This run uses the IHP SG13G2 PDK with a modified .lib file. The gates' delay, capacitance and power values were changed, so the results differ from those of the original IHP SG13G2. The other PDK files (.lef, .gds, wire RC) are unchanged.

==> config.mk <==
export PLATFORM = ihp-sg13g2
export DESIGN_NAME = spart_rx_flat
export DESIGN_NICKNAME = d
export VERILOG_FILES = /design/src/rtl/spart_pkg.sv /design/src/rtl/spart_rx_if.sv /design/src/rtl/spart_sync.sv /design/src/rtl/spart_rx.sv /design/src/flat_wrapper.sv
export SDC_FILE = /design/constraint.sdc
export NUM_CORES = 1
export LEC_CHECK = 0
export ABC_AREA = 1
export CORE_ASPECT_RATIO = 0.9
export CORE_MARGIN = 30
export CORE_UTILIZATION = 45
export DETAILED_ROUTE_END_ITERATION = 7
export DONT_BUFFER_PORTS = 1
export GPL_ROUTABILITY_DRIVEN = 0
export LIB_FILES = /design/modified/sg13g2_stdcell_typ_1p20V_25C.lib
export PLACE_DENSITY = 0.6
export SETUP_SLACK_MARGIN = 0.2
export SKIP_CTS_REPAIR_TIMING = 1
export SLEW_MARGIN = 20
export SYNTH_ARGS = -nofsm -noshare
export SYNTH_HDL_FRONTEND = slang
export SYNTH_SLANG_ARGS = --single-unit
==> constraint.sdc <==
create_clock -name clk -period 1.5 [get_ports clk]
set_clock_uncertainty 0.05 [all_clocks]
set_input_delay 0.225 -clock clk [delete_from_list [all_inputs] [get_ports clk]]
set_output_delay 0.225 -clock clk [all_outputs]
set_load 0.02 [all_outputs]
==> src/rtl/spart_pkg.sv <==
// Shared SPART definitions: receive/transmit FSM state encoding, frame width, default oversample.
// Also provides a counter-width helper so rx and tx size their tick counters the same way.
// Imported by spart_rx, spart_rx_if and (later) spart_tx.
package spart_pkg;

  localparam int SPART_DATA_BITS  = 8;
  localparam int SPART_OVERSAMPLE = 16;

  typedef enum logic [1:0] {
    IDLE  = 2'd0,
    START = 2'd1,
    DATA  = 2'd2,
    STOP  = 2'd3
  } rx_state_t;

  // Width of a counter that must hold 0..n-1 (at least 1 bit).
  function automatic int spart_cnt_w(input int n);
    return (n <= 2) ? 1 : $clog2(n);
  endfunction

endpackage

==> src/rtl/spart_rx_if.sv <==
// Receive-stage bus: baud tick and serial line in, byte/rda (and optional ferr) out.
// Ports: enable, rxd, clr_rda driven by master; rx_buffer, rda, ferr driven by slave (spart_rx).
// ferr exists only when SPART_RX_FERR_EN is defined.
interface spart_rx_if;
  import spart_pkg::*;

  logic                       enable;
  logic                       rxd;
  logic                       clr_rda;
  logic [SPART_DATA_BITS-1:0] rx_buffer;
  logic                       rda;

`ifdef SPART_RX_FERR_EN
  logic                       ferr;

  modport master (output enable, rxd, clr_rda, input  rx_buffer, rda, ferr);
  modport slave  (input  enable, rxd, clr_rda, output rx_buffer, rda, ferr);
`else
  modport master (output enable, rxd, clr_rda, input  rx_buffer, rda);
  modport slave  (input  enable, rxd, clr_rda, output rx_buffer, rda);
`endif

endinterface

==> src/rtl/spart_sync.sv <==
// Metastability synchroniser: SYNC_STAGES flop chain, resets to 1 (idle level of a serial line).
// Ports: clk, rst (sync, active-high), d (async in), q (synchronised out). Latency SYNC_STAGES clks.
// No backpressure; samples every clk.
module spart_sync #(
  parameter int SYNC_STAGES = 2
) (
  input  logic clk,
  input  logic rst,
  input  logic d,
  output logic q
);

  logic [SYNC_STAGES-1:0] sync_ff;

  always_ff @(posedge clk) begin
    if (rst) begin
      sync_ff <= '1;
    end else begin
      sync_ff <= {sync_ff[SYNC_STAGES-2:0], d};
    end
  end

  assign q = sync_ff[SYNC_STAGES-1];

endmodule

==> src/rtl/spart_rx.sv <==
// SPART receive stage: oversampled UART deserialiser (8N1, LSB first) feeding the bus interface.
// Ports: clk, rst (sync, active-high), rx (spart_rx_if.slave: enable, rxd, clr_rda -> rx_buffer, rda[, ferr]).
// Optional SPART_RX_FERR_EN: bad stop bit drops the byte and pulses ferr for one clk.
module spart_rx
  import spart_pkg::*;
#(
  parameter int OVERSAMPLE  = SPART_OVERSAMPLE,
  parameter int SYNC_STAGES = 2
) (
  input  logic        clk,
  input  logic        rst,
  spart_rx_if.slave   rx
);

  localparam int TW = spart_cnt_w(OVERSAMPLE);
  localparam int BW = spart_cnt_w(SPART_DATA_BITS);

  localparam logic [TW-1:0] HALF_M1 = TW'(OVERSAMPLE / 2 - 1);
  localparam logic [TW-1:0] FULL_M1 = TW'(OVERSAMPLE - 1);
  localparam logic [BW-1:0] LAST_BIT = BW'(SPART_DATA_BITS - 1);

  logic                       rxd_s;

  rx_state_t                  state, state_nxt;
  logic [TW-1:0]              tick_cnt, tick_nxt;
  logic [BW-1:0]              bit_cnt, bit_nxt;
  logic [SPART_DATA_BITS-1:0] sr, sr_nxt;
  logic [SPART_DATA_BITS-1:0] rx_buffer_q;
  logic                       rda_q;
  logic                       load;

`ifdef SPART_RX_FERR_EN
  logic                       frame_err;
  logic                       ferr_q;
`endif

  spart_sync #(
    .SYNC_STAGES (SYNC_STAGES)
  ) u_sync (
    .clk (clk),
    .rst (rst),
    .d   (rx.rxd),
    .q   (rxd_s)
  );

  // Next-state / datapath strobes. Everything holds unless this clk carries a baud tick.
  always_comb begin
    state_nxt = state;
    tick_nxt  = tick_cnt;
    bit_nxt   = bit_cnt;
    sr_nxt    = sr;
    load      = 1'b0;
`ifdef SPART_RX_FERR_EN
    frame_err = 1'b0;
`endif
    if (rx.enable) begin
      case (state)
        IDLE: begin
          if (!rxd_s) begin
            state_nxt = START;
            tick_nxt  = '0;
          end
        end
        START: begin
          // Re-check the line half a bit in; a high here was a glitch.
          if (tick_cnt == HALF_M1) begin
            tick_nxt = '0;
            bit_nxt  = '0;
            state_nxt = rxd_s ? IDLE : DATA;
          end else begin
            tick_nxt = tick_cnt + 1'b1;
          end
        end
        DATA: begin
          if (tick_cnt == FULL_M1) begin
            tick_nxt = '0;
            sr_nxt   = {rxd_s, sr[SPART_DATA_BITS-1:1]};
            if (bit_cnt == LAST_BIT) begin
              state_nxt = STOP;
            end else begin
              bit_nxt = bit_cnt + 1'b1;
            end
          end else begin
            tick_nxt = tick_cnt + 1'b1;
          end
        end
        STOP: begin
          if (tick_cnt == FULL_M1) begin
            tick_nxt  = '0;
            state_nxt = IDLE;
`ifdef SPART_RX_FERR_EN
            load      = rxd_s;
            frame_err = !rxd_s;
`else
            // Stop level is not checked in this build; every frame is delivered.
            load      = 1'b1;
`endif
          end else begin
            tick_nxt = tick_cnt + 1'b1;
          end
        end
        default: begin
          state_nxt = IDLE;
          tick_nxt  = '0;
        end
      endcase
    end
  end

  always_ff @(posedge clk) begin
    if (rst) begin
      state       <= IDLE;
      tick_cnt    <= '0;
      bit_cnt     <= '0;
      sr          <= '0;
      rx_buffer_q <= '0;
      rda_q       <= 1'b0;
    end else begin
      state    <= state_nxt;
      tick_cnt <= tick_nxt;
      bit_cnt  <= bit_nxt;
      sr       <= sr_nxt;
      // A load on the same clk as clr_rda keeps rda set: the fresh byte must not be lost.
      // A load while rda is already set overwrites the unread byte (overrun).
      if (load) begin
        rx_buffer_q <= sr;
        rda_q       <= 1'b1;
      end else if (rx.clr_rda) begin
        rda_q <= 1'b0;
      end
    end
  end

`ifdef SPART_RX_FERR_EN
  always_ff @(posedge clk) begin
    if (rst) begin
      ferr_q <= 1'b0;
    end else begin
      ferr_q <= frame_err;
    end
  end

  assign rx.ferr = ferr_q;
`endif

  assign rx.rx_buffer = rx_buffer_q;
  assign rx.rda       = rda_q;

endmodule

==> src/flat_wrapper.sv <==
// flat-port wrapper written by rule: the top's interface ports become plain ports
module spart_rx_flat import spart_pkg::*;
#(
  parameter int OVERSAMPLE  = SPART_OVERSAMPLE,
  parameter int SYNC_STAGES = 2
)
  (clk, rst, rx_enable, rx_rxd, rx_clr_rda, rx_rx_buffer, rx_rda);
  spart_rx_if rx_i ();
  input  logic clk;
  input  logic rst;
  input wire logic [$bits(rx_i.enable)-1:0] rx_enable;
  input wire logic [$bits(rx_i.rxd)-1:0] rx_rxd;
  input wire logic [$bits(rx_i.clr_rda)-1:0] rx_clr_rda;
  output wire logic [$bits(rx_i.rx_buffer)-1:0] rx_rx_buffer;
  output wire logic [$bits(rx_i.rda)-1:0] rx_rda;
  assign rx_i.enable = rx_enable;
  assign rx_i.rxd = rx_rxd;
  assign rx_i.clr_rda = rx_clr_rda;
  assign rx_rx_buffer = rx_i.rx_buffer;
  assign rx_rda = rx_i.rda;
  spart_rx #(.OVERSAMPLE(OVERSAMPLE), .SYNC_STAGES(SYNC_STAGES)) u_core (.clk(clk), .rst(rst), .rx(rx_i));
endmodule
==> ihp-sg13g2_excerpts/config.mk <==
# Some lines of ihp-sg13g2/config.mk
# The design's config.mk overrides what is set with ?=.
export DONT_USE_CELLS += \
sg13g2_lgcp_1 \
sg13g2_sighold \
sg13g2_slgcp_1 \
sg13g2_dfrbp_2
export IO_PLACER_V ?= Metal2
export IO_PLACER_H ?= Metal3
export MIN_ROUTING_LAYER    ?= Metal2
export MAX_ROUTING_LAYER    ?= Metal5
==> ihp-sg13g2_excerpts/tech.lef <==
# Some lines of ihp-sg13g2/lef/sg13g2_tech.lef
LAYER Metal2
  TYPE ROUTING ;
  DIRECTION VERTICAL ;
  PITCH 0.48 ;
  WIDTH 0.20 ;
END Metal2
LAYER Metal3
  TYPE ROUTING ;
  DIRECTION HORIZONTAL ;
  PITCH 0.42 ;
  WIDTH 0.20 ;
END Metal3
LAYER Metal4
  TYPE ROUTING ;
  DIRECTION VERTICAL ;
  PITCH 0.48 ;
  WIDTH 0.20 ;
END Metal4
LAYER Metal5
  TYPE ROUTING ;
  DIRECTION HORIZONTAL ;
  PITCH 0.42 ;
  WIDTH 0.20 ;
END Metal5
# Some lines of ihp-sg13g2/lef/sg13g2_stdcell.lef
SITE CoreSite
  CLASS CORE ;
  SIZE 0.48 BY 3.78 ;
END CoreSite
==> ihp-sg13g2_excerpts/setRC.tcl <==
# Some lines of ihp-sg13g2/setRC.tcl
# kohm/um and pF/um, for estimates until the routed wires are extracted.
set_layer_rc -layer Metal2 -resistance 2.53519E-03 -capacitance 1.69121E-04
set_layer_rc -layer Metal3 -resistance 1.54329E-03 -capacitance 1.82832E-04
set_layer_rc -layer Metal4 -resistance 6.31424E-04 -capacitance 1.66454E-04
set_layer_rc -layer Metal5 -resistance 6.84051E-04 -capacitance 8.57431E-05
set_wire_rc -signal -resistance 2.07259E-03 -capacitance 1.73072E-04
set_wire_rc -clock -resistance 2.48603E-03 -capacitance 1.44812E-04
==> ihp-sg13g2_excerpts/modified/cells.lib <==
/* modified .lib: these are not the original PDK's values */
/* Excerpt of the modified library that the flow read. Cells: for some kinds of gate, the type with
   the most instances after synthesis (run 1). Some cells of the worst setup path after layout (run
   1) are included. Some of that path's arcs have their delay table, with only the index points near
   the path's slews and loads. The other tables are samples, cut to their first index points.
   Everything else is left out. */
/* /design/modified/sg13g2_stdcell_typ_1p20V_25C.lib (modified) */
library (sg13g2_stdcell_typ_1p20V_25C) {
  delay_model : table_lookup;
  capacitive_load_unit (1,pf);
  leakage_power_unit : "1pW";
  time_unit : "1ns";
  voltage_unit : "1V";
  nom_voltage : 1.2;
  power_lut_template (POWER_7x7ds1) {
    variable_1 : input_transition_time;
    variable_2 : total_output_net_capacitance;
  }
  lu_table_template (TIMING_DELAY_7x7ds1) {
    variable_1 : input_net_transition;
    variable_2 : total_output_net_capacitance;
  }
  power_lut_template (passive_POWER_7x1ds1) {
    variable_1 : input_transition_time;
  }
  cell (sg13g2_a21oi_1) {
    area : 9.072;
    cell_leakage_power : 137.372;
    pin (Y) {
      direction : "output";
      function : "!((A1*A2)+B1)";
      max_capacitance : 0.3;
      timing () {
        related_pin : "A1";
        timing_sense : negative_unate;
        timing_type : combinational;
        cell_rise (TIMING_DELAY_7x7ds1) {
          index_1 ("0.0186, 0.0966, 0.174");
          index_2 ("0.001, 0.0234");
          values ( \
            "0.0394046, 0.150111", \
            "0.0610242, 0.177376", \
            "0.0728587, 0.2003" \
          );
        }
      }
      internal_power () {
        related_pin : "B1";
        rise_power (POWER_7x7ds1) {
          index_1 ("0.0186, 0.0966");
          index_2 ("0.001, 0.0234");
          values ( \
            "0.00264574, 0.00317362", \
            "0.00257561, 0.00288001" \
          );
        }
      }
    }
    pin (A1) {
      direction : "input";
      capacitance : 0.0030742;
    }
    pin (A2) {
      direction : "input";
      capacitance : 0.00311048;
    }
    pin (B1) {
      direction : "input";
      capacitance : 0.00293586;
    }
  }
  cell (sg13g2_and3_1) {
    area : 12.7008;
    cell_leakage_power : 159.862;
    pin (X) {
      direction : "output";
      function : "(A*B*C)";
      max_capacitance : 0.3;
      timing () {
        related_pin : "A";
        timing_sense : positive_unate;
        timing_type : combinational;
        cell_rise (TIMING_DELAY_7x7ds1) {
          index_1 ("0.0186, 0.0966, 0.174");
          index_2 ("0.001, 0.0234");
          values ( \
            "0.0611323, 0.112545", \
            "0.082756, 0.134516", \
            "0.0984973, 0.151301" \
          );
        }
      }
    }
    pin (A) {
      direction : "input";
      capacitance : 0.00296679;
    }
    pin (B) {
      direction : "input";
      capacitance : 0.00294186;
    }
    pin (C) {
      direction : "input";
      capacitance : 0.0029513;
    }
  }
  cell (sg13g2_buf_1) {
    area : 7.2576;
    cell_leakage_power : 68.3965;
    pin (X) {
      direction : "output";
      function : "A";
      max_capacitance : 0.3;
      timing () {
        related_pin : "A";
        timing_sense : positive_unate;
        timing_type : combinational;
        cell_fall (TIMING_DELAY_7x7ds1) {
          index_1 ("0.0186, 0.0966, 0.174");
          index_2 ("0.0234, 0.039");
          values ( \
            "0.0927863, 0.122786", \
            "0.122237, 0.152293", \
            "0.140579, 0.170729" \
          );
        }
      }
    }
    pin (A) {
      direction : "input";
      capacitance : 0.00226339;
    }
  }
  cell (sg13g2_dfrbpq_1) {
    area : 48.9888;
    cell_leakage_power : 316.52;
    pin (Q) {
      direction : "output";
      function : "IQ";
      max_capacitance : 0.3;
      timing () {
        related_pin : "CLK";
        timing_sense : non_unate;
        timing_type : rising_edge;
        cell_rise (TIMING_DELAY_7x7ds1) {
          index_1 ("0.0186, 0.0966");
          index_2 ("0.001, 0.0234, 0.039");
          values ( \
            "0.118797, 0.168383, 0.201303", \
            "0.147351, 0.197374, 0.230382" \
          );
        }
      }
    }
    pin (CLK) {
      direction : "input";
      capacitance : 0.0034621;
      internal_power () {
        rise_power (passive_POWER_7x1ds1) {
          index_1 ("0.0186, 0.0966");
          values ( \
            "0.01889, 0.0182295" \
          );
        }
      }
    }
    pin (D) {
      direction : "input";
      capacitance : 0.00177452;
    }
    pin (RESET_B) {
      direction : "input";
      capacitance : 0.00635832;
    }
    ff (IQ,IQN) {
      clear : "RESET_B'";
      clocked_on : "CLK";
      next_state : "D";
    }
  }
  cell (sg13g2_inv_1) {
    area : 5.4432;
    cell_leakage_power : 58.593;
    pin (Y) {
      direction : "output";
      function : "!(A)";
      max_capacitance : 0.3;
      timing () {
        related_pin : "A";
        timing_sense : negative_unate;
        timing_type : combinational;
        cell_rise (TIMING_DELAY_7x7ds1) {
          index_1 ("0.0186, 0.0966, 0.174");
          index_2 ("0.001, 0.0234");
          values ( \
            "0.0143953, 0.0594278", \
            "0.0278834, 0.0891653", \
            "0.0346215, 0.112721" \
          );
        }
      }
    }
    pin (A) {
      direction : "input";
      capacitance : 0.00318287;
    }
  }
  cell (sg13g2_inv_2) {
    area : 7.2576;
    pin (Y) {
      direction : "output";
      function : "!(A)";
      max_capacitance : 0.6;
      timing () {
        related_pin : "A";
        timing_sense : negative_unate;
        timing_type : combinational;
        cell_rise (TIMING_DELAY_7x7ds1) {
          index_1 ("0.0186, 0.0966, 0.174");
          index_2 ("0.001, 0.0468, 0.078");
          values ( \
            "0.0125173, 0.0590115, 0.0892843", \
            "0.0235644, 0.0887012, 0.120188", \
            "0.0289286, 0.112073, 0.147339" \
          );
        }
      }
    }
    pin (A) {
      direction : "input";
      capacitance : 0.00629912;
    }
  }
  cell (sg13g2_nand2_1) {
    area : 7.2576;
    cell_leakage_power : 48.7474;
    pin (Y) {
      direction : "output";
      function : "!(A*B)";
      max_capacitance : 0.3;
      internal_power () {
        related_pin : "B";
        rise_power (POWER_7x7ds1) {
          index_1 ("0.0186, 0.0966, 0.174");
          index_2 ("0.001, 0.0234, 0.039");
          values ( \
            "0.00201406, 0.00216639, 0.00214091", \
            "0.00185655, 0.00202584, 0.0020312", \
            "0.00197667, 0.00196217, 0.00200048" \
          );
        }
      }
    }
    pin (A) {
      direction : "input";
      capacitance : 0.00303023;
    }
    pin (B) {
      direction : "input";
      capacitance : 0.00312703;
    }
  }
  cell (sg13g2_nand2b_1) {
    area : 9.072;
    pin (Y) {
      direction : "output";
      function : "!(!A_N*B)";
      max_capacitance : 0.3;
      timing () {
        related_pin : "A_N";
        timing_sense : positive_unate;
        timing_type : combinational;
        cell_fall (TIMING_DELAY_7x7ds1) {
          index_1 ("0.0186, 0.0966");
          index_2 ("0.001, 0.0234");
          values ( \
            "0.0494937, 0.125362", \
            "0.0749379, 0.151275" \
          );
        }
      }
    }
    pin (A_N) {
      direction : "input";
      capacitance : 0.00235429;
    }
    pin (B) {
      direction : "input";
      capacitance : 0.00317664;
    }
  }
  cell (sg13g2_nor2_1) {
    area : 7.2576;
    cell_leakage_power : 78.7773;
    pin (Y) {
      direction : "output";
      function : "!(A+B)";
      max_capacitance : 0.3;
      timing () {
        related_pin : "A";
        timing_sense : negative_unate;
        timing_type : combinational;
        cell_rise (TIMING_DELAY_7x7ds1) {
          index_1 ("0.0186, 0.0966, 0.174");
          index_2 ("0.001, 0.0234");
          values ( \
            "0.0381726, 0.157354", \
            "0.0597056, 0.185676", \
            "0.0714059, 0.210388" \
          );
        }
      }
    }
    pin (A) {
      direction : "input";
      capacitance : 0.00380085;
    }
    pin (B) {
      direction : "input";
      capacitance : 0.00364882;
    }
  }
  cell (sg13g2_o21ai_1) {
    area : 9.072;
    cell_leakage_power : 130.439;
    pin (Y) {
      direction : "output";
      function : "!((A1+A2)*B1)";
      max_capacitance : 0.3;
      timing () {
        related_pin : "A1";
        timing_sense : negative_unate;
        timing_type : combinational;
        cell_rise (TIMING_DELAY_7x7ds1) {
          index_1 ("0.0186, 0.0966");
          index_2 ("0.001, 0.0234");
          values ( \
            "0.0688467, 0.230336", \
            "0.0982087, 0.263713" \
          );
        }
      }
    }
    pin (A1) {
      direction : "input";
      capacitance : 0.00404586;
    }
    pin (A2) {
      direction : "input";
      capacitance : 0.00400872;
    }
    pin (B1) {
      direction : "input";
      capacitance : 0.00385156;
    }
  }
  cell (sg13g2_or3_2) {
    area : 14.5152;
    cell_leakage_power : 199.35;
    pin (X) {
      direction : "output";
      function : "(A+B+C)";
      max_capacitance : 0.6;
      timing () {
        related_pin : "A";
        timing_sense : positive_unate;
        timing_type : combinational;
        cell_rise (TIMING_DELAY_7x7ds1) {
          index_1 ("0.0186, 0.0966, 0.174");
          index_2 ("0.001, 0.0468");
          values ( \
            "0.0402131, 0.079988", \
            "0.0638523, 0.104009", \
            "0.0807889, 0.122041" \
          );
        }
      }
    }
    pin (A) {
      direction : "input";
      capacitance : 0.00227541;
    }
    pin (B) {
      direction : "input";
      capacitance : 0.00221896;
    }
    pin (C) {
      direction : "input";
      capacitance : 0.0021091;
    }
  }
  cell (sg13g2_tiehi) {
    area : 7.2576;
    cell_leakage_power : 62.1307;
    pin (L_HI) {
      direction : "output";
      function : "1";
    }
  }
}
Results with the modified .lib:
# == Cells and area after synthesis (run 1), for the excerpt's cell types ==
# synth_cell_usage
lib_cell,count,area_um2
nand2_1,35,254.0
dfrbpq_1,28,1371.7
a21oi_1,24,217.7
nand2b_1,23,208.7
inv_1,15,81.6
nor2_1,5,36.3
buf_1,3,21.8
or3_2,1,14.5
and3_1,1,12.7
o21ai_1,1,9.1
inv_2,1,7.3
tiehi,1,7.3
types not in the excerpt (12),24,290.3
total,162,2532.9

# == Worst setup path after layout (run 1), arc by arc ==
# Loads are pin plus wire capacitance. Wire resistance can move a delay away from a plain table lookup.
# layout_path_start
kind,flip-flop to flip-flop
launch_clk_at_ns,0.1683
# layout_path_arcs
lib_cell,arc,edges,input_wire_delay_ns,input_transition_ns,fanout,load_cap_pF,arc_delay_ns,t_out_ns
dfrbpq_1,CLK->Q,rise->rise,0.0000,0.0452,3,0.0155,0.1607,0.3290
nand2_2,A->Y,rise->fall,0.0001,0.0541,4,0.0182,0.0619,0.3910
inv_2,A->Y,fall->rise,0.0001,0.0541,2,0.0076,0.0254,0.4166
nand3_1,A->Y,rise->fall,0.0000,0.0200,3,0.0112,0.0843,0.5009
inv_1,A->Y,fall->rise,0.0001,0.0899,2,0.0069,0.0426,0.5436
nand3_1,A->Y,rise->fall,0.0000,0.0335,3,0.0103,0.0841,0.6278
buf_1,A->X,fall->fall,0.0000,0.0858,8,0.0302,0.1311,0.7589
nand2b_1,A_N->Y,fall->fall,0.0001,0.0856,1,0.0069,0.0914,0.8504
a21oi_1,A1->Y,fall->rise,0.0001,0.0431,1,0.0024,0.0534,0.9038
# layout_path_end
arrival_time_ns,0.9039
t_required_ns,1.5284
slack_ns,0.6245

Results with the modified .lib:
==> results of run 1 <==
[cells by family (layout without fill, tap and decap cells)]
logic type,count (synthesis),in the layout
DFF,28,28
and+or+nand+nor,81,81
buffers and inverters,23,25
other,1,28
AOI/OAI and AO/OA,29,29
[final timing paths]
check	endpoint	slack [ps]	depth (start not counted)
worst min-delay path	u_core.bit_cnt[0]	50	1
worst min register to register	u_core.u_sync.sync_ff[1]	160	1
worst max register to register	u_core.rx.rx_buffer[7]	620	8
worst max-delay path	u_core.rx.rx_buffer[7]	620	8
[critical path: stages (launching register included)]
cell	delay (ps)
dfrbpq_1	160
nand2_2	60
inv_2	30
nand3_1	80
inv_1	40
nand3_1	80
buf_1	130
nand2b_1	90
a21oi_1	50
[routing by layer]
metal / wire length (um) / GRT usage [%] / vias up
Metal5: 0 / 0 / -
Metal4: 0 / 0 / 0
Metal3: 1580 / 4.79 / 0
Metal2: 1980 / 7.32 / 423
Metal1: - / - / 575
[power by group]
group | switching [W] | internal (W)
logic | 0.0000605 | 0.0000344
clock network | 0.000167 | 0.000159
registers | 0.00000959 | 0.00175
[area by class of cell]
| cell class | instances | area (um2) |
|---|---|---|
| Multi-Input combinational cell | 110 | 967 |
| Inverter | 16 | 88.9 |
| Timing Repair Buffer | 4 | 29.0 |
| Tie cell | 28 | 203 |
| Fill cell | 326 | 2620 |
| Sequential cell | 28 | 1370 |
| Clock buffer | 5 | 72.6 |
[per-stage QoR]
stage,power (W),std cells,instance area (um2)
floorplan,0.00187,189,2730
global placement,0.00187,186,2660
detailed placement,0.00188,186,2660
CTS,0.00219,191,2730
global route,0.00223,191,2730
finish,0.00218,191,2730
[cells in the mapped netlist, drive strengths merged]
cell type	instances
nand3	8
o21ai	1
and2	1
a21oi	27
nor2b	1
buf	7
nand2	36
nor2	5
dfrbpq	28
or3	2
or2	1
nand2b	23
nor3	1
and3	1
inv	16
tiehi	1
a221oi	1
nand4	2
[sequential cells by signal, summed over array words and instances (netlist names)]
signal and count:
u_core.rx.rx_buffer 8, u_core.state 2, u_core.rx.rda 1, u_core.sr 8, u_core.bit_cnt 3, u_core.u_sync.sync_ff 2, u_core.tick_cnt 4
==> impl_results.md, run 1 <==
- Mux contribution to synthesized area: 0%
- Area fraction of the dominant cell type after synthesis: 54.2%
- Area contributors post-synth: dfrbpq_1 54%, nand2_1 10%, a21oi_1 8.6%
- CTS Buffer Depth: 2
- WP data arrival: 900 ps
- Yosys warnings: 1
- GRT Total Usage: 2.96%
- CTS H-tree lvls: 2
- HP Start: rst
- Least-Margin Pin Slew: ~140 ps
- Final Hold Fails: 0
- Hold slack: about 47 ps
- Avg Inst Size Synth: between 15 and 20 um2
- Die height: between 100 and 150 um
- DRC: 0
- Taps Inserted: 0
- IO Port Bufs: 0
- Worst slack, placed: ~630 ps
- Synth area leader: dfrbpq_1
- Crit. End Element: flop
- Crit Path Category: flop to flop
- I/O pins: 14
- Critical path origin: u_core.tick_cnt[0]
- Maximum clock frequency: ~1.1 GHz
- PD cells: 798 nW/um2
- Leak Pwr: ~170 nW
- Simple-gate share of the synthesized area: roughly 27%
- CTS sink cnt: 28
- Setup_tns: 0 ps
- Die area: 18,200 um2
- DRT iter0 DRCs: 47
- Antenna cells: 0
- Placeable Area: 5360 um2
- Final period util: 58.4%
- Crit Path Max Fanout: 8
- Final WS setup: between 600 and 700 ps
- Syn Inst Count: around 160
- Largest net degree at the start of global routing: 26
- Worst hold path type: primary input to flop
- GRT overflow: 0
- Max_slew headroom: a little over nine tenths
- DRT Pass-1 Iters: 4
- Vias in the first global route: around 1,100
- Max-fanout violation count: 0
- Worst path required time: 1530 ps
- Pins over their slew limit: 0
- CTS tree: built
- Post-DP HPWL: between 2000 and 3000 um
- Peak VDD IR: between 4 and 5 mV
- Synthesis-to-finish area growth: 7.88%
- Routed length per placed instance: ~19 um
- Reg2Reg Launch Point: u_core.tick_cnt[0]
- RSZ-0062 raised after global routing: no
- Seq/Total Area, Yosys: approximately 54%
- Antenna-violating nets left: 0
- Clock-pin slew on the worst setup and hold paths: about 50 ps
- Clk Tree Root Cell: buf_4
- Row cnt: 18
- Final #Nets: about 200
- Global-route wire length before repair: just over 6000 um
- Max-Cap Viols: 0
- Vias/cell: approximately 5.2
- Most frequent cells in the layout: 35 x nand2_1, 28 x dfrbpq_1, 28 x tiehi, 24 x a21oi_1, 23 x nand2b_1
- Clock period minus worst slack: a little under 900 ps
- Netlist cell types: 24
- Final core occ: ~51%
- #FFs+latches synth: 28
- Initial antenna violation count: 0
- Starting Density: 47.3%
- Synthesized area: 2530 um2
- Skew-Pair Late Insertion Delay: between 150 and 200 ps
- Share of cells above drive strength 1: 6.28%
- XOR/XNOR share of the synthesized area: 0%
- Vias after detailed routing: between 900 and 1,000
- Commonest non-fill, non-tap cell in the layout: nand2_1
- Num CTS Buffers: 5
- Status: completed
- Setup violations, final: 0
- CP Launch Type: flop
- Die X: between 100 and 150 um
- Post-synthesis compound-gate area fraction: between 10% and 20%
- Largest family of logic cells by synthesized area: simple AND/OR/NAND/NOR gates
- Routed WL: about 3600 um
(Power assumes the default switching activity.)
==> run 2, diff against run 1 <==
- PLACE_DENSITY: 0.6 -> 0.62
- clock period: 1.5 -> 0.8 ns (I/O delays scaled with it)
Results with the modified .lib:
==> run 2 against run 1 <==
  * The run now ends with negative hold slack unresolved
  * Global-route usage barely moved
  * Register-to-register slack lost 600 ps
  * Cell count rose by 7.9%
  * Combinational power rose by 130%
  * Setup slack worse by 600 ps
  * Highest routed layer is now Metal4
==> impl_results.md, run 2 (synthesis gave the netlist of run 1 again) <==
- Status: finished, violations left
- Failing checks: negative hold slack
- CTS tree: built
- Routed WL: 3920 um (+9.9%)
- CP Launch Type: flop
- DRT iter0 DRCs: 62 (+32%)
- Max_slew headroom: 95.4% (+1.1 points)
- Critical path origin: u_core.tick_cnt[1]
- Skew-Pair Late Insertion Delay: 170 ps (about the same)
- Leak Pwr: 155 nW (-9.4%)
- Clock period minus worst slack: 779 ps (-96.0 ps)
- Global-route wire length before repair: 6080 um (-1.0%)
- Levels on crit path: 9 (+1)
- Peak VDD IR: 13.9 mV (+210%)
- CTS sink cnt: 28 (unchanged)
- Worst hold path cell count: 1 (unchanged)
- Initial antenna violation count: 0 (unchanged)
- GRT overflow: 0 (unchanged)
- Num CTS Buffers: 5 (unchanged)
- Worst Path Buf+Inv: 4 (+1)
- Worst Reg-to-Reg Cells: 9 (+1)
- IO Port Bufs: 0 (unchanged)
- Setup_tns: 0 ps (unchanged)
- Setup violations, final: 0 (unchanged)
- Pins over their slew limit: 0 (unchanged)
- DRC: 0 (unchanged)
- CTS H-tree lvls: 2 (unchanged)
- Most frequent cells in the layout: 28 x tiehi, 26 x nand2_1, 23 x dfrbpq_1, 22 x nand2b_1, 18 x a21oi_1
- Die X: 139 um (unchanged)
- # fillers: 316 (-3.1%)
- Routed length per placed instance: 19.0 um (+1.9%)
- RSZ-0062 raised after global routing: yes
- Clock-pin slew on the worst setup and hold paths: 50 ps (about the same)
- Final core occ: 56.2% (+5.2 points)
- WP data arrival: 810 ps (-90 ps)
- Crit Path Max Fanout: 8 (unchanged)
- Max-fanout violation count: 0 (unchanged)
- Max-Cap Viols: 0 (unchanged)
- Crit Path Category: flop to flop
- Commonest non-fill, non-tap cell in the layout: tiehi
- I/O pins: 14 (unchanged)
- Antenna cells: 0 (unchanged)
- Slowest cell on the critical path: dfrbpq_2
- Vias in the first global route: 1,017 (-5.6%)
- PD cells: 1400 nW/um2 (+75%)
- Vias/cell: 5.09 (-2.6%)
- Post-DP HPWL: 2840 um (+3.3%)
- Die height: 131 um (unchanged)
- Reg2Reg Launch Point: u_core.tick_cnt[1]
- Least-Margin Pin Slew: 116 ps (-27.1 ps)
- Hold slack: -63.0 ps (-110 ps)
- Vias after detailed routing: 1,048 (+5.0%)
- Largest net degree at the start of global routing: 26 (unchanged)
- Antenna-violating nets left: 0 (unchanged)
- Taps Inserted: 0 (unchanged)
- Worst hold path type: primary input to flop
- Final period util: 97.4% (+39 points)
- Placeable Area: 5360 um2 (unchanged)
- CP max stage delay: 150 ps (about the same)
- Final Hold Fails: 24 (+24)
- GRT Total Usage: 2.95% (-0.0054 points)
- Die area: 18,200 um2 (unchanged)
- CP delay by family, top: simple AND/OR/NAND/NOR gates
- Final #Nets: 210 (+6.1%)
- Starting Density: 47.3% (unchanged)
- Crit. End Element: flop
- DRT Pass-1 Iters: 4 (unchanged)
- Worst path required time: 840 ps (-690 ps)
- Worst path cell trace: nand2_2 > inv_2 > nand3_1 > inv_1 > nand3_1 > buf_4 > buf_2 > nand2_1 > a21oi_1
- Share of cells above drive strength 1: 21.4% (+15 points)
- CP most frequent cell: nand3_1
- Maximum clock frequency: 1.28 GHz (+12%)
- Critical R2R Capture: u_core.rx.rx_buffer[4]
- Reg-to-reg setup timing slack: 20 ps (-600 ps)
- CP endpoint: u_core.rx.rx_buffer[4]
- Clk Tree Root Cell: buf_4
- Synthesis-to-finish area growth: 18.8%
- CTS Buffer Depth: 2 (unchanged)
- Row cnt: 18 (unchanged)
-- run 2: cell types whose count changed in the layout (fill, tap and decap cells not counted), sizes merged --
cell,change
buf,+14
dlygate4sd3,+1
-- run 2: layout make-up --
class                           instances  area [um2]  share of cell area [%]
Tie cell                               28         203                    6.75
Inverter                               16        88.9                    2.95
Clock buffer                            8        94.3                    3.13
Timing Repair Buffer                   16         194                    6.45
Sequential cell                        28        1380                    45.9
Multi-Input combinational cell        110        1050                    34.8
-- run 2: worst min path at each step --
| stage | start | end | slack [ps] |
|---|---|---|---|
| 2_1_floorplan | u_core.u_sync.sync_ff[0] | u_core.u_sync.sync_ff[1] | 140 |
| 3_3_place_gp | rst | u_core.sr[6] | 120 |
| 3_5_place_dp | rst | u_core.sr[5] | 130 |
| 4_1_cts | rst | u_core.sr[5] | -60 |
| 5_1_grt | rst | u_core.rx.rx_buffer[1] | -60 |
| 6_report | rst | u_core.rx.rx_buffer[3] | -60 |
-- run 2: per-layer routing --
layer | wire length, um | share of wire [%] | vias up | global-route usage, %
Metal3 | 1680 | 43 | 14 | 4.62
Metal1 | - | - | 602 | -
Metal5 | 0 | 0 | - | 0
Metal4 | 42 | 1.1 | 0 | 0
Metal2 | 2190 | 56 | 432 | 7.51
-- run 2: power by group --
part	switching, W	internal [W]	total (W)
combinational	0.000135	0.0000872	0.000223
clock	0.000336	0.000352	0.000688
sequential	0.0000166	0.00329	0.00330
total	0.000488	0.00372	0.00421
-- run 2: through the flow --
stage / std cells / power (W) / cell area [um2] / worst slack [ps]
floorplan: 189 / 0.00350 / 2740 / 34.9
global placement: 195 / 0.00353 / 2750 / 8.43
detailed placement: 195 / 0.00354 / 2750 / -11.4
CTS: 203 / 0.00421 / 2850 / -16.9
global route: 206 / 0.00431 / 3010 / -47.1
finish: 206 / 0.00421 / 3010 / 20.6
==> run 3, diff against run 2 <==
- ABC_AREA: 1 -> unset
- PLACE_DENSITY: 0.62 -> 0.63
Results with the modified .lib:
==> run 3 against run 2 <==
  * The flow finishes with violations (negative hold slack, negative setup slack)
  * Non-clock buffer count increased by 10
  * Global-route usage about the same
  * Sequential cell count unchanged
  * First-iteration DRC count grew 31%
  * Clock-buffer cell count unchanged
  * Die area is 2.8% lower
  * Via count is 2.9% lower
  * Combinational power decreased by 77%
  * Wire length decreased by 2.6%
  * Largest power group unchanged
  * Highest routed layer unchanged
==> impl_results.md, run 3 <==
- Status: finished, violations left
- Failing checks: negative hold slack, negative setup slack
- Slowest cell on the critical path: dfrbpq_2
- Peak VDD IR: 8.34 mV (-40%)
- PD cells: 1330 nW/um2 (-4.6%)
- Yosys warnings: 1 (unchanged)
- Worst Path Buf+Inv: 2 (-2)
- Antenna cells: 0 (unchanged)
- Area fraction of the dominant cell type after synthesis: 57.0% (+2.9 points)
- Crit. End Element: flop
- DRC: 0 (unchanged)
- Mux contribution to synthesized area: 8.30% (+8.3 points)
- Crit Path Max Fanout: 8 (unchanged)
- Netlist cell types: 24 (unchanged)
- Maximum clock frequency: 1.22 GHz (-4.9%)
- Area contributors post-synth: dfrbpq_1 57%, mux2_1 8.3%, nand2_1 5.7%
- Placeable Area: 5230 um2 (-2.4%)
- Routed WL: 3820 um (-2.6%)
- Sw frac: 9.36% (-2.2 points)
- CTS Buffer Depth: 2 (unchanged)
- Skew-Pair Late Insertion Delay: 170 ps (about the same)
- Vias/cell: 5.39 (+5.9%)
- Clock-pin slew on the worst setup and hold paths: 50 ps (about the same)
- Die X: 137 um (-1.4%)
- Share of cells above drive strength 1: 20.6% (-0.72 points)
- Pins over their slew limit: 0 (unchanged)
- Post-DP HPWL: 2760 um (-2.8%)
- Global-route wire length before repair: 5730 um (-5.8%)
- CTS sink cnt: 28 (unchanged)
- Most frequent cells in the layout: 28 x tiehi, 21 x dfrbpq_1, 19 x buf_1, 13 x nand2_1, 11 x mux2_1
- Synth Flop Type: dfrbpq_1
- Setup violations, final: 10 (+10)
- Post-synthesis compound-gate area fraction: 10.0% (-1.2 points)
- #FFs+latches synth: 28 (unchanged)
- CTS H-tree lvls: 2 (unchanged)
- Starting Density: 46.0% (-1.2 points)
- Simple-gate share of the synthesized area: 21.0% (-6.0 points)
- Seq/Total Area, Yosys: 57.0% (+2.9 points)
- CP delay by family, top: simple AND/OR/NAND/NOR gates
- Synthesized area: 2410 um2 (-5.0%)
- Commonest non-fill, non-tap cell in the layout: tiehi
- Max-Cap Viols: 0 (unchanged)
- Final #Nets: 193 (-8.1%)
- Max_slew headroom: 94.8% (-0.64 points)
- Num CTS Buffers: 5 (unchanged)
- Antenna-violating nets left: 0 (unchanged)
- Synthesis-to-finish area growth: 23.8%
- DRT iter0 DRCs: 81 (+31%)
- Worst path cell trace: nand4_1 > buf_2 > nor2_2 > buf_8 > nand2_2 > a21oi_2
- Leak Pwr: 150 nW (-3.4%)
- DRT Pass-1 Iters: 4 (unchanged)
- Die height: 129 um (-1.4%)
- Die area: 17,700 um2 (-2.8%)
- Worst hold path type: primary input to flop
- Largest family of logic cells by synthesized area: simple AND/OR/NAND/NOR gates
- Most numerous cell in the Yosys netlist: dfrbpq_1
- Finished Layout Cells: 189 (-8.3%)
- Clock period minus worst slack: 820 ps (+40.1 ps)
- Taps Inserted: 0 (unchanged)
- Syn Inst Count: 134 (-17%)
- Largest net degree at the start of global routing: 29 (+12%)
- Least-Margin Pin Slew: 132 ps (+16.1 ps)
- I/O pins: 14 (unchanged)
- XOR/XNOR share of the synthesized area: 0% (unchanged)
- Row cnt: 18 (unchanged)
- Logic pwr share: 1.3% (-4.0 points)
- Routed length per placed instance: 20.2 um (+6.2%)
- GRT Total Usage: 2.92% (-0.034 points)
- Final WS setup: -19.5 ps (-40.1 ps)
- Synth area leader: dfrbpq_1
- Final Hold Fails: 28 (+17%)
- Worst path required time: 830 ps (about the same)
- RSZ-0062 raised after global routing: yes
- Final period util: 102% (+5.0 points)
- Vias in the first global route: 988 (-2.9%)
- Initial antenna violation count: 0 (unchanged)
- Hold slack: -60.9 ps (+2.09 ps)
- CP Launch Type: flop
- Clock power share: 17.4% (+1.1 points)
- CP max stage delay: 150 ps (about the same)
- IO Port Bufs: 0 (unchanged)
- Avg Inst Size Synth: 18.0 um2 (+15%)
- Sequential power share: 81.3% (+2.9 points)
- Setup_tns: -109 ps (-109 ps)
- Cell count after placement: 172 (-12%)
- Power Total: 0.00397 W (-5.7%)
- Clk Tree Root Cell: buf_4
- Internal: 0.00360 W (-3.3%)
- Max-fanout violation count: 0 (unchanged)
- WP data arrival: 850 ps (+40 ps)
- Vias after detailed routing: 1,018 (-2.9%)
- CTS tree: built
- Switch Pwr: 0.000372 W (-24%)
- # fillers: 291 (-7.9%)
- Most instantiated cells after synthesis: 28 x dfrbpq_1, 19 x nand2_1, 11 x a21oi_1, 11 x mux2_1, 10 x nor2b_1
- Crit Path Category: flop to flop
- GRT overflow: 0 (unchanged)
==> run 3: worst reg2reg max path: cells and delay by family, from the launching register on <==
kind                   cells  stage delay (ps)
AO/OA/AOI/OAI              1               50
buffers and inverters      2              210
AND/OR/NAND/NOR            3              260
flip-flops                 1              150
==> run 3: cell families (layout without fill, tap and decap cells) <==
| family | Yosys count | in the layout |
|---|---|---|
| AND/OR/NAND/NOR | 59 | 59 |
| flip-flops | 28 | 28 |
| AO/OA/AOI/OAI | 23 | 23 |
| buffers and inverters | 12 | 40 |
| multiplexers | 11 | 11 |
| other | 1 | 28 |
==> run 3: final timing paths <==
check,from,to,slack (ps),cells after the start
hold reg to reg,u_core.u_sync.sync_ff[0],u_core.u_sync.sync_ff[1],150,1
setup / recovery,u_core.tick_cnt[0],u_core.sr[5],-20,6
hold / removal,rst,u_core.rx.rda,-60,1
setup reg to reg,u_core.tick_cnt[0],u_core.sr[5],-20,6
==> run 3: final cells by class <==
type / count / area (um2) / area share, %
inverters: 6 / 32.7 / 1.10
flip-flops and latches: 28 / 1380 / 46.5
clock buffers: 8 / 94.3 / 3.17
multi-input cells: 93 / 1010 / 34.1
repair buffers: 26 / 249 / 8.35
tie cells: 28 / 203 / 6.83
==> run 3: through the flow <==
stage | setup slack [ps] | area [um2] | utilization [%]
4_1_cts | -17.9 | 2810 | 53.9
3_5_place_dp | -7.19 | 2720 | 52.0
2_1_floorplan | 18.9 | 2650 | -
5_1_grt | -62.6 | 2980 | 57.0
6_report | -19.5 | 2980 | 57.0
3_3_place_gp | 13.0 | 2720 | 52.0
==> run 3: power groups by stage <==
stage	Clock, W	Combinational [W]	Sequential (W)
finish	0.000690	0.0000522	0.00323
global route	0.000759	0.0000568	0.00322
CTS	0.000704	0.0000430	0.00323
detailed placement	0	0.0000428	0.00327
global placement	0	0.0000423	0.00327
floorplan	0	0.0000528	0.00327
==> run 3: layer usage <==
metal   global-route usage [%]  vias to the layer above  wire (um)
Metal1                       -                      564          -
Metal2                    7.22                      445       2060
Metal3                    4.80                        9       1720
Metal4                       0                        0         38
Metal5                       0                        -          0
